<file path="config.mk">
export PLATFORM = ihp-sg13g2
export DESIGN_NAME = dct_1d_pipe_flat
export DESIGN_NICKNAME = d
export VERILOG_FILES = /design/src/rtl/dct_1d_pipe_if.sv /design/src/rtl/dct_1d_pipe.sv /design/src/flat_wrapper.sv
export SDC_FILE = /design/constraint.sdc
export NUM_CORES = 1
export LEC_CHECK = 0
export BUFFER_PORTS_ARGS = -buffer_cell sg13g2_buf_2
export CELL_PAD_IN_SITES_DETAIL_PLACEMENT = 2
export CELL_PAD_IN_SITES_GLOBAL_PLACEMENT = 2
export CORE_ASPECT_RATIO = 1.1
export CORE_MARGIN = 20
export CORE_UTILIZATION = 43
export DETAILED_ROUTE_END_ITERATION = 16
export PLACE_DENSITY_LB_ADDON = 0.25
export SETUP_SLACK_MARGIN = 0.05
export SLEW_MARGIN = 20
export SYNTH_ARGS = -nofsm -noshare
export SYNTH_HDL_FRONTEND = slang
export SYNTH_SLANG_ARGS = --single-unit
export TNS_END_PERCENT = 5
</file>
<file path="constraint.sdc">
create_clock -name clk -period 4.9 [get_ports clk]
set_input_delay 0.49 -clock clk [delete_from_list [all_inputs] [get_ports clk]]
set_output_delay 0.49 -clock clk [all_outputs]
set_load 0.02 [all_outputs]
</file>
<file path="src/rtl/dct_1d_pipe_if.sv">
// Stream bundle for the 1-D 8-point DCT pipeline: sample input side (s_*)
// and coefficient output side (m_*). The design sits on the slave modport;
// the environment drives through the master modport.
interface dct_1d_pipe_if #(
    parameter int INPUT_W = 8,
    parameter int OUT_W   = 16
);
    logic                    s_valid;
    logic                    s_ready;
    logic [INPUT_W-1:0]      s_data;
    logic                    m_valid;
    logic                    m_ready;
    logic signed [OUT_W-1:0] m_data;
    logic [2:0]              m_idx;
    logic                    m_last;

    modport slave (
        input  s_valid, s_data, m_ready,
        output s_ready, m_valid, m_data, m_idx, m_last
    );

    modport master (
        output s_valid, s_data, m_ready,
        input  s_ready, m_valid, m_data, m_idx, m_last
    );
endinterface

</file>
<file path="src/rtl/dct_1d_pipe.sv">
// 8-point 1-D DCT, multiplier-free shift/add butterfly, four pipeline stages:
// row buffer -> reg A (butterflies + rotation) -> reg B (final butterflies)
// -> output buffer that serialises y0..y7 one beat per cycle.
module dct_1d_pipe #(
    parameter int INPUT_W   = 8,
    parameter int OUT_W     = 16,
    parameter int SIGNED_IN = 0
) (
    input  logic           clk,
    input  logic           rst_n,
    input  logic           clr,
    dct_1d_pipe_if.slave   bus
);
    localparam int W = INPUT_W + 5;
    typedef logic signed [W-1:0]     word_t;
    typedef logic signed [OUT_W-1:0] coef_t;

    localparam word_t OFFSET = word_t'(1'b1) <<< (INPUT_W - 1);

    // Map a raw sample into the signed internal domain.
    function automatic word_t level_shift(input logic [INPUT_W-1:0] d);
        word_t v;
        if (SIGNED_IN != 32'sd0) v = word_t'($signed(d));
        else                     v = word_t'({5'b00000, d}) - OFFSET;
        return v;
    endfunction

    // Row buffer
    word_t      row_r [8];
    logic [2:0] cnt_r;
    logic       row_full_r;
    // Reg A: a0..a4, b5, b6, a7
    word_t      a_r [8];
    logic       a_v_r;
    // Reg B: y0..y7
    word_t      b_r [8];
    logic       b_v_r;
    // Output buffer
    coef_t      obuf_r [8];
    logic [2:0] rd_ptr_r;
    logic       o_v_r;
    coef_t      m_data_r;
    logic       m_last_r;

    logic  o_xfer_s, o_free_s, b_move_s, b_free_s, a_move_s, a_free_s;
    logic  row_move_s, s_ready_s, accept_s;
    word_t a_next_s [8];
    word_t c_s [8];
    word_t y_s [8];

    // A stage may load when it is empty or its contents leave this cycle;
    // the chain is combinational from the output buffer back to s_ready.
    assign o_xfer_s   = o_v_r && bus.m_ready;
    assign o_free_s   = !o_v_r || (o_xfer_s && (rd_ptr_r == 3'd7));
    assign b_move_s   = b_v_r && o_free_s;
    assign b_free_s   = !b_v_r || b_move_s;
    assign a_move_s   = a_v_r && b_free_s;
    assign a_free_s   = !a_v_r || a_move_s;
    assign row_move_s = row_full_r && a_free_s;
    assign s_ready_s  = !row_full_r || row_move_s;
    assign accept_s   = bus.s_valid && s_ready_s;

    assign bus.s_ready = s_ready_s;
    assign bus.m_valid = o_v_r;
    assign bus.m_data  = m_data_r;
    assign bus.m_idx   = rd_ptr_r;
    assign bus.m_last  = m_last_r;

    // Stages 1 and 2: input butterflies and the odd-part shift/add rotation.
    always_comb begin
        a_next_s[0] = row_r[0] + row_r[7];
        a_next_s[1] = row_r[1] + row_r[6];
        a_next_s[2] = row_r[2] + row_r[5];
        a_next_s[3] = row_r[3] + row_r[4];
        a_next_s[4] = row_r[3] - row_r[4];
        a_next_s[7] = row_r[0] - row_r[7];
        // a5 = x2-x5, a6 = x1-x6; slot 6 carries b6, slot 5 carries b5
        a_next_s[6] = (row_r[1] - row_r[6]) + ((row_r[2] - row_r[5]) >>> 3'd3)
                    + ((row_r[2] - row_r[5]) >>> 3'd2);
        a_next_s[5] = (a_next_s[6] >>> 3'd1) + (a_next_s[6] >>> 3'd3)
                    - (row_r[2] - row_r[5]);
    end

    // Stages 3 and 4: second butterfly layer and output lifting steps.
    always_comb begin
        c_s[0] = a_r[0] + a_r[3];
        c_s[1] = a_r[1] + a_r[2];
        c_s[2] = a_r[1] - a_r[2];
        c_s[3] = a_r[0] - a_r[3];
        c_s[4] = a_r[4] + a_r[5];
        c_s[5] = a_r[4] - a_r[5];
        c_s[6] = a_r[7] - a_r[6];
        c_s[7] = a_r[7] + a_r[6];
        y_s[0] = c_s[0] + c_s[1];
        y_s[1] = (y_s[0] >>> 3'd1) - c_s[1];
        y_s[2] = (c_s[3] >>> 3'd3) + (c_s[3] >>> 3'd2) - c_s[2];
        y_s[3] = (y_s[2] >>> 3'd3) + (y_s[2] >>> 3'd2) + c_s[3];
        y_s[4] = (c_s[7] >>> 3'd3) - c_s[4];
        y_s[5] = (c_s[6] >>> 3'd3) + (c_s[6] >>> 3'd2) + (c_s[6] >>> 3'd1) + c_s[5];
        y_s[6] = (y_s[5] >>> 3'd1) - c_s[6];
        y_s[7] = c_s[7];
    end

    // Row buffer: collect eight samples; a full row waits until reg A takes it.
    always_ff @(posedge clk or negedge rst_n) begin
        if (!rst_n) begin
            for (int i = 0; i < 8; i++) row_r[i] <= '0;
            cnt_r      <= 3'd0;
            row_full_r <= 1'b0;
        end else if (clr) begin
            cnt_r      <= 3'd0;
            row_full_r <= 1'b0;
        end else begin
            if (row_move_s) row_full_r <= 1'b0;
            if (accept_s) begin
                row_r[cnt_r] <= level_shift(bus.s_data);
                cnt_r        <= cnt_r + 3'd1;
                if (cnt_r == 3'd7) row_full_r <= 1'b1;
            end
        end
    end

    // Reg A and reg B with their valid bits.
    always_ff @(posedge clk or negedge rst_n) begin
        if (!rst_n) begin
            for (int i = 0; i < 8; i++) begin
                a_r[i] <= '0;
                b_r[i] <= '0;
            end
            a_v_r <= 1'b0;
            b_v_r <= 1'b0;
        end else if (clr) begin
            a_v_r <= 1'b0;
            b_v_r <= 1'b0;
        end else begin
            if (row_move_s) begin
                a_r   <= a_next_s;
                a_v_r <= 1'b1;
            end else if (a_move_s) begin
                a_v_r <= 1'b0;
            end
            if (a_move_s) begin
                b_r   <= y_s;
                b_v_r <= 1'b1;
            end else if (b_move_s) begin
                b_v_r <= 1'b0;
            end
        end
    end

    // Output buffer: reload on the index-7 beat so consecutive rows have no gap.
    always_ff @(posedge clk or negedge rst_n) begin
        if (!rst_n) begin
            for (int i = 0; i < 8; i++) obuf_r[i] <= '0;
            o_v_r    <= 1'b0;
            rd_ptr_r <= 3'd0;
            m_data_r <= '0;
            m_last_r <= 1'b0;
        end else if (clr) begin
            o_v_r    <= 1'b0;
            rd_ptr_r <= 3'd0;
            m_data_r <= '0;
            m_last_r <= 1'b0;
        end else if (b_move_s) begin
            for (int i = 0; i < 8; i++) obuf_r[i] <= coef_t'(b_r[i]);
            o_v_r    <= 1'b1;
            rd_ptr_r <= 3'd0;
            m_data_r <= coef_t'(b_r[0]);
            m_last_r <= 1'b0;
        end else if (o_xfer_s) begin
            if (rd_ptr_r == 3'd7) begin
                o_v_r    <= 1'b0;
                rd_ptr_r <= 3'd0;
                m_data_r <= '0;
                m_last_r <= 1'b0;
            end else begin
                rd_ptr_r <= rd_ptr_r + 3'd1;
                m_data_r <= obuf_r[rd_ptr_r + 3'd1];
                m_last_r <= (rd_ptr_r == 3'd6);
            end
        end
    end
endmodule
</file>
<file path="src/flat_wrapper.sv">
// flat-port wrapper written by rule: the top's interface ports become plain ports
module dct_1d_pipe_flat 
#(
    parameter int INPUT_W   = 8,
    parameter int OUT_W     = 16,
    parameter int SIGNED_IN = 0
)
  (clk, rst_n, clr, bus_s_valid, bus_s_data, bus_m_ready, bus_s_ready, bus_m_valid, bus_m_data, bus_m_idx, bus_m_last);
  dct_1d_pipe_if #(.INPUT_W(INPUT_W), .OUT_W(OUT_W)) bus_i ();
  input  logic clk;
  input  logic rst_n;
  input  logic clr;
  input wire logic [$bits(bus_i.s_valid)-1:0] bus_s_valid;
  input wire logic [$bits(bus_i.s_data)-1:0] bus_s_data;
  input wire logic [$bits(bus_i.m_ready)-1:0] bus_m_ready;
  output wire logic [$bits(bus_i.s_ready)-1:0] bus_s_ready;
  output wire logic [$bits(bus_i.m_valid)-1:0] bus_m_valid;
  output wire logic [$bits(bus_i.m_data)-1:0] bus_m_data;
  output wire logic [$bits(bus_i.m_idx)-1:0] bus_m_idx;
  output wire logic [$bits(bus_i.m_last)-1:0] bus_m_last;
  assign bus_i.s_valid = bus_s_valid;
  assign bus_i.s_data = bus_s_data;
  assign bus_i.m_ready = bus_m_ready;
  assign bus_s_ready = bus_i.s_ready;
  assign bus_m_valid = bus_i.m_valid;
  assign bus_m_data = bus_i.m_data;
  assign bus_m_idx = bus_i.m_idx;
  assign bus_m_last = bus_i.m_last;
  dct_1d_pipe #(.INPUT_W(INPUT_W), .OUT_W(OUT_W), .SIGNED_IN(SIGNED_IN)) u_core (.clk(clk), .rst_n(rst_n), .clr(clr), .bus(bus_i));
endmodule
</file>
### Word-level counts from Yosys, hierarchy flattened

Index checks and enable logic that the tools add are counted.
Widths: inputs -> output; s select.

| storage, ports and cells | value |
|---|---|
| output and inout bits | 22 |
| register bits | 443 |
| input bits | 13 |

| cells by class | value |
|---|---|
| add/sub/neg operators | 34 |
| reduce and logical (&&, ||, !) cells | 25 |
| magnitude comparators | 3 |
| equal/unequal tests | 3 |
| bitwise operators | 3 |
| multiplexer cells | 34 |

Operator list:

| operator | count |
|---|---|
| $add 13x13->13 | 10 |
| $sub 13x13->13 | 9 |
| $bwmux 104 | 1 |
| $mux 16 | 6 |
| $bmux 16 s3 | 1 |
| $demux 13 s3 | 1 |
| $sub 12x13->13 | 3 |
| $add 10x11->12 | 3 |
| $mux 1 | 18 |
| $mux 3 | 6 |
| $add 12x10->13 | 1 |
| $add 12x12->13 | 1 |
| $add 12x13->13 | 1 |
| $add 13x10->13 | 1 |
| $add 13x11->13 | 1 |
| $mux 13 | 1 |
| $sub 10x13->13 | 1 |
| $reduce_bool 3->1 | 4 |
| $reduce_and 2->1 | 5 |
| $eq 3x3->1 const B | 3 |
| $sub 8x8->9 const B | 1 |
| $ge 4x4->1 const B | 2 |
| $not 3->4 | 2 |
| $logic_and 1x1->1 | 7 |
| 6 further kinds | 13 |

### Longest topological paths before layout

Gate-level depths: netlist of run 1.

| depth | value |
|---|---|
| depth after elaboration | 12 |
| gate-level depth with buffers | 39 |
| mapped depth without buffers | 24 |

### Least setup slack after synthesis of run 1

Ideal clock, no wire load.

| timing path | value |
|---|---|
| path type | register to register |
| from | reg u_core.row_r[26] (netlist bit) |
| to | reg u_core.a_r[34] (netlist bit) |
| data arrival time | 4.115 ns |
| path slack | 0.662 ns |
| required time | 4.777 ns |
| path buffers | 10 |
| stages on the path, launching flop included | 35 |
| setup time | 0.123 ns |
| cells stage by stage | dfrbpq_1 -> buf_8 -> nor2b_1 -> buf_4 -> a221oi_1 -> buf_4 -> nand4_1 -> buf_4 -> nand4_1 -> and3_1 -> buf_8 -> a21oi_1 -> nor4_1 -> mux2_1 -> nor4_2 -> xnor2_1 -> mux2_1 -> nor3_2 -> xnor2_1 -> buf_4 -> o21ai_1 -> a221oi_1 -> buf_2 -> nand4_1 -> and4_1 -> buf_4 -> a22oi_1 -> buf_2 -> a22oi_1 -> nor4_1 -> nand3_1 -> buf_2 -> xnor2_1 -> a221oi_1 -> o21ai_1 |

| on the way | value |
|---|---|
| longest elaborated chain between the ends | 5 |

Ends and longest elaborated chain:

| item | line | RTL |
|---|---|---|
| start: declaration | dct_1d_pipe.sv:29 | `word_t row_r [8];` |
| start signal: indexed assignment | dct_1d_pipe.sv:116 | `row_r[cnt_r] <= level_shift(bus.s_data);` |
| $sub 13x13->13 * | dct_1d_pipe.sv:78, dct_1d_pipe.sv:79, dct_1d_pipe.sv:81 |  |
| $add 13x10->13 | dct_1d_pipe.sv:78 | `a_next_s[6] = (row_r[1] - row_r[6]) + ((row_r[2] - row_r[5]) >>> 3'd3)` |
| $add 13x11->13 | dct_1d_pipe.sv:79 | `+ ((row_r[2] - row_r[5]) >>> 3'd2);` |
| $add 12x10->13 | dct_1d_pipe.sv:80 | `a_next_s[5] = (a_next_s[6] >>> 3'd1) + (a_next_s[6] >>> 3'd3)` |
| $sub 13x13->13 * | dct_1d_pipe.sv:81 | `- (row_r[2] - row_r[5]);` |
| end signal: assignment | dct_1d_pipe.sv:137 | `a_r <= a_next_s;` |
| end: declaration | dct_1d_pipe.sv:33 | `word_t a_r [8];` |

Mark *: on every way between the ends. The rest lies on a longest branch, timed or not.
A chain may end at the register's enable or synchronous reset.

### Worst setup path after layout of run 1

| timing path | value |
|---|---|
| from | reg u_core.row_r[27] (netlist bit) |
| to | reg u_core.a_r[34] (netlist bit) |

The elaborated chain is that of the path after synthesis.

==> impl_metrics.json, run 1 <==
{
  "path_clk_slew_ns": 0.03,
  "synthCells": 3439,
  "synth_compound_area_share_pct": 16.81,
  "antenna_found_initial": 0,
  "layout_commonest_cell": "o21ai_1",
  "pin_count": 35,
  "htreeDepth": 3,
  "drv_fanout": 0,
  "path_delay_family": "simple AND/OR/NAND/NOR gates",
  "topRoutingLayerUsed": "Metal5",
  "syn-cell-area_sq_um": 50060,
  "cts.sink_count": 368,
  "chipHeight_microns": 397.9,
  "synth_comb_area_leader": "simple AND/OR/NAND/NOR gates",
  "syn2layout_area_growth_pct": 4.541,
  "cts_tree": "built",
  "fin_crit_sh_pct": 93.39,
  "drtIter0Drc": 1280,
  "cp_common_cell": "o21ai_1",
  "cp-start-kind": "flop",
  "grt_pass1_vias": 24960,
  "dieWidth_microns": 365.3,
  "drc_errors": 0,
  "clk_latency_ns": 0.29,
  "antennaDiodeCount": 0,
  "nFillCells": 7374,
  "numCtsBuffers": 55,
  "drive_gt1_share_pct": 4.889,
  "synth_seq_cells": 368,
  "mostFrequentLayoutCells": "o21ai_1, dfrbpq_1, nand2_1",
  "grt_overflow_total": 0,
  "layout_setup_ws_ns": 0.3237,
  "syn_nets": 3452,
  "synth.area.top_cells": "dfrbpq_1, xnor2_1, mux2_1",
  "wl_per_cell_microns": 34.47,
  "synthMuxAreaShare_pct": 9.336,
  "cpPeakStageDelay_ns": 0.26,
  "wl_metal2_microns": 68090,
  "worst-path-buf-inv": 6,
  "clock_skew_ns": 0.01287,
  "ys_types": 38,
  "ir_drop_mv": 11.32,
  "cp-end-kind": "flop",
  "vias": 24070,
  "num_rows": 93,
  "grt_max_degree": 9,
  "power_density_nw_per_um2": 263.3,
  "fmax_mhz": 218.5,
  "avgSynthCellArea_sq_um": 14.56,
  "yosysTopAreaCellShare_pct": 36.01,
  "dp_hpwl_microns": 94760,
  "cts.root.buffer_cell": "buf_16",
  "start_util_pct": 43.83,
  "multiInputGateArea_sq_um": 27990,
  "tap_cells": 0,
  "dpl_cell_area_sq_um": 49020,
  "avgViaCountPerCell": 6.923,
  "port_buffers": 34,
  "synth_xor_area_share_pct": 11.57,
  "worstPathMaxFanout": 8,
  "yosysTopAreaCell": "dfrbpq_1",
  "yosysWarnings": 1,
  "rsz0062_at_grt": "true",
  "cts_hold_buf": 0,
  "clockBufferDepth": 3,
  "synth-simple-area-share_pct": 18.01,
  "cp_slowest_cell": "and4_2",
  "drt_wl_total_microns": 119900,
  "grt_pass1_wl_microns": 182900,
  "cp.required_ns": 5.06,
  "min_period_ns": 4.576,
  "ff_latch_area_sq_um": 18030,
  "first_pass_iters": 5,
  "coreArea_sq_um": 114200,
  "setup_viol_count_final": 0,
  "ant_nets": 0,
  "dr_wl_metal4_microns": 3112,
  "cp.arrival_ns": 4.74,
  "status": "finished, final reports clean",
  "metal3WireLength_microns": 48640,
  "tightest_slew_ns": 0.6301,
  "die-area_sq_um": 145400,
  "hold_viol_final": 0,
  "max_slew_margin_pct": 74.87,
  "hold_class": "reg2reg",
  "seq_area_frac_synth_pct": 36.01,
  "grt_use_total_pct": 10.46,
  "crit_type": "reg2reg",
  "finalInstanceArea_sq_um": 52340,
  "leakage_nw": 4075,
  "maxCapViolCount": 0,
  "gp_congestion": 0.4652,
  "power_mw": 13.78,
  "drv_slew": 0,
  "nets": 3490,
  "dp_slack_ns": 0.01399
}
[cell usage after synthesis (all sizes together)]
cell type,n
a21o,74
a21oi,253
a221oi,66
a22oi,53
and2,46
and3,20
and4,11
buf,403
dfrbpq,368
inv,144
mux2,203
mux4,26
nand2,362
nand2b,63
nand3,81
nand3b,10
nand4,24
nor2,236
nor2b,43
nor3,61
nor4,33
o21ai,397
or2,31
or3,26
or4,6
xnor2,305
xor2,94
[routing by layer]
layer	track usage [%]	vias to the layer above
Metal4	0.3021	4
Metal5	0	-
Metal1	-	12030
Metal2	27.53	11640
Metal3	15.20	402
[what timing repair did]
item,4_1_cts,5_1_grt
pin swaps,2,40
resized for setup,0,25
setup buffers,4,72
setup endpoints to repair,3,19
[state kept, by name (all words and copies together) (netlist names)]
name / count
u_core.b_r: 104
u_core.obuf_r: 104
u_core.a_r: 72
u_core.row_r: 64
u_core.bus.m_data: 13
u_core.bus.m_idx: 3
u_core.cnt_r: 3
u_core.a_v_r: 1
u_core.b_v_r: 1
u_core.bus.m_last: 1
u_core.bus.m_valid: 1
u_core.row_full_r: 1
[worst register-to-register path, delay by kind of cell, from the launching register on]
| kind | cells | stage delay [ns] |
|---|---|---|
| AND/OR/NAND/NOR | 9 | 1.55 |
| AO/OA/AOI/OAI | 12 | 1.49 |
| buffers and inverters | 6 | 0.74 |
| flip-flops | 1 | 0.24 |
| XOR/XNOR | 2 | 0.23 |
| multiplexers | 1 | 0.21 |
[cell families after synthesis]
logic type | Yosys count
simple gates | 1053
compound gates | 843
buf+inv | 547
xor+xnor | 399
flops | 368
mux | 229
[power breakdown]
part	internal (mW)	total, mW	switching [mW]
Combinational	2.69	6.83	4.14
Sequential	4.21	4.32	0.116
Clock	1.69	2.62	0.928
[worst paths after layout]
check / startpoint / to / slack (ns) / depth (start not counted)
setup / recovery: u_core.row_r[27] / u_core.a_r[34] / 0.32 / 30
hold / removal: u_core.b_r[70] / u_core.b_r[70] / 0.28 / 2
setup reg to reg: u_core.row_r[27] / u_core.a_r[34] / 0.32 / 30
hold reg to reg: u_core.b_r[70] / u_core.b_r[70] / 0.28 / 2
max in group asynchronous: rst_n / u_core.obuf_r[57] / 3.09 / 6
min in group asynchronous: rst_n / u_core.obuf_r[67] / 0.47 / 1
[final cells by class]
class	instances	share of cell area, %
clock buffer	57	4.940
timing repair buffer	384	5.626
inverter	144	1.501
multi-input combinational	2524	53.48
sequential	368	34.45
[per-stage QoR]
stage	utilization [%]	setup TNS (ns)	hold WS (ns)	std cells
floorplan	-	0	0.2624	3439
global placement	42.91	0	0.2741	3344
detailed placement	42.91	0	0.2788	3344
CTS	45.21	0	0.2855	3405
global route	45.82	-0.04010	0.2980	3477
finish	45.82	0	0.2840	3477
No activity file was read; power rests on OpenSTA's default activity.
==> inputs of run 2 (changes only) <==
- ABC_AREA: unset -> 1
- CELL_PAD_IN_SITES_DETAIL_PLACEMENT: 2 -> unset
- CELL_PAD_IN_SITES_GLOBAL_PLACEMENT: 2 -> unset
- CORE_UTILIZATION: 43 -> 45
- CTS_CLUSTER_SIZE: unset -> 5
==> impl_metrics.json, run 2 <==
{
  "synth_seq_cells": 368,
  "die-area_sq_um": 119900,
  "tap_cells": 0,
  "synth-main-ff-cell": "dfrbpq_1",
  "cts.root.buffer_cell": "buf_16",
  "htreeDepth": 4,
  "setup_viol_count_final": 0,
  "port_buffers": 34,
  "synth.area.top_cells": "dfrbpq_1, nand2_1, xnor2_1",
  "syn-cell-area_sq_um": 42210,
  "postCtsSetupBuffers": 0,
  "syn2layout_area_growth_pct": 10.13,
  "grt_use_total_pct": 8.665,
  "cp.required_ns": 5.10,
  "fin_crit_sh_pct": 83.86,
  "post-route-util_pct": 50.17,
  "pin_count": 35,
  "drv_slew": 0,
  "tightest_slew_ns": 0.6149,
  "min_from": "u_core.b_r[78]",
  "nets": 3120,
  "max_slew_margin_pct": 75.48,
  "ys_types": 32,
  "cts_tree": "built",
  "numCtsBuffers": 91,
  "wl_per_cell_microns": 25.69,
  "drc_errors": 0,
  "start_util_pct": 45.55,
  "yosysTopAreaCell": "dfrbpq_1",
  "yosysMostFrequentCell": "nand2_1",
  "cp-start-kind": "flop",
  "layout_commonest_cell": "nand2_1",
  "tns_ns": 0,
  "cts_hold_buf": 0,
  "drtIter0Drc": 858,
  "cts_resized": 0,
  "rsz0062_at_grt": "false",
  "vias": 19020,
  "metal3WireLength_microns": 35720,
  "gp_congestion": 0.5027,
  "cp_slowest_cell": "nand2_1",
  "violations": "fanout limit",
  "fmax_mhz": 243.4,
  "worstPathMaxFanout": 7,
  "dieWidth_microns": 332.0,
  "mostFrequentLayoutCells": "nand2_1, dfrbpq_1, inv_1",
  "clock_skew_ns": 0.02093,
  "avgViaCountPerCell": 6.112,
  "timing.rr.start": "u_core.row_r[27]",
  "top_regs": "u_core.b_r (104), u_core.obuf_r (104), u_core.a_r (72)",
  "grt_overflow_total": 0,
  "min_period_ns": 4.109,
  "grt_pass1_vias": 19250,
  "drt_wl_total_microns": 79930,
  "antennaDiodeCount": 0,
  "crit_type": "reg2reg",
  "clk_latency_ns": 0.33,
  "drv_fanout": 1,
  "nFillCells": 5296,
  "seq_area_frac_synth_pct": 42.71,
  "hold_slack_ns": 0.2752,
  "synth_common_cells": "nand2_1, dfrbpq_1, inv_1",
  "num_rows": 84,
  "cpPeakStageDelay_ns": 0.27,
  "ant_nets": 0,
  "synthCells": 3001,
  "cp_common_cell": "nand2_1",
  "first_pass_iters": 5,
  "grt_max_degree": 17,
  "antenna_found_initial": 0,
  "path_clk_slew_ns": 0.02,
  "syn_nets": 3014,
  "chipHeight_microns": 361.2,
  "wl_metal2_microns": 41760,
  "status": "finished, violations left",
  "dr_wl_metal4_microns": 2445,
  "cts.sink_count": 368,
  "hold_class": "reg2reg",
  "coreArea_sq_um": 92670,
  "cp-end-kind": "flop",
  "avgSynthCellArea_sq_um": 14.07,
  "grt_pass1_wl_microns": 125700,
  "hold_viol_final": 0,
  "clockBufferDepth": 3,
  "cp.arrival_ns": 4.31,
  "yosysTopAreaCellShare_pct": 42.71,
  "dp_hpwl_microns": 63800,
  "drive_gt1_share_pct": 7.744,
  "maxCapViolCount": 0,
  "critPathLaunch": "u_core.row_r[27]",
  "yosysWarnings": 1
}
[run 2: cell count changes after synthesis, sizes merged, moves of 103 or more]
cell and delta:
nand2 +246, buf -220, o21ai -215, inv +171
mux2 -109, xnor2 -103
[run 2: cell type report]
| type | instances | area (sq um) | share of cell area (%) |
|---|---|---|---|
| Inverter | 315 | 1758 | 3.782 |
| Timing Repair Buffer | 196 | 1484 | 3.193 |
| Clock buffer | 97 | 4400 | 9.465 |
| Multi-Input combinational cell | 2135 | 20810 | 44.76 |
| Sequential cell | 368 | 18030 | 38.78 |
| Clock inverter | 1 | 7.258 | 0.01561 |
[run 2: per-stage QoR]
stage	instances	cell area, sq um	setup slack, ns
after global routing	3112	46490	0.2940
after detailed placement	3014	42080	0.8197
after CTS	3112	46490	0.7976
final	3112	46490	0.7910
after global placement	3014	42080	0.9820
after floorplan	3001	42210	1.631
[run 2: path summary, 6_finish.rpt]
check,endpoint,slack [ns],cells after the start
max,u_core.a_r[34],0.79,38
min,u_core.obuf_r[96],0.28,2
max reg2reg,u_core.a_r[34],0.79,38
min reg2reg,u_core.obuf_r[96],0.28,2
max in group asynchronous,u_core.obuf_r[73],3.11,6
min in group asynchronous,u_core.a_r[30],0.53,1
[run 2: worst max-delay path: cells and delay by family (launching register included)]
kind / cells / cell delay, ns
XOR/XNOR: 4 / 0.65
flip-flops: 1 / 0.22
AO/OA/AOI/OAI: 5 / 0.55
AND/OR/NAND/NOR: 28 / 2.34
buffers and inverters: 1 / 0.22
[run 2: logic make-up (layout without fill, tap and decap cells)]
family / count (synthesis) / count (layout) / synth area share, %
compound gates: 549 / 549 / 12.30
xor+xnor: 294 / 294 / 10.11
buf+inv: 498 / 609 / 7.995
flops: 368 / 368 / 42.71
mux: 94 / 94 / 4.041
simple gates: 1198 / 1198 / 22.84
[run 2: per-layer routing]
layer | global-route usage [%] | share of wire (%) | up-vias
Metal3 | 14.11 | 45 | 335
Metal2 | 20.69 | 52 | 8575
Metal1 | - | - | 10110
Metal4 | 0.5392 | 3.1 | 2
Metal5 | 0 | 0.0088 | -
Power of run 2 is left out: the tool's default activity adds up to more than one toggle a clock period on the data nets, which glitch-free logic cannot reach.
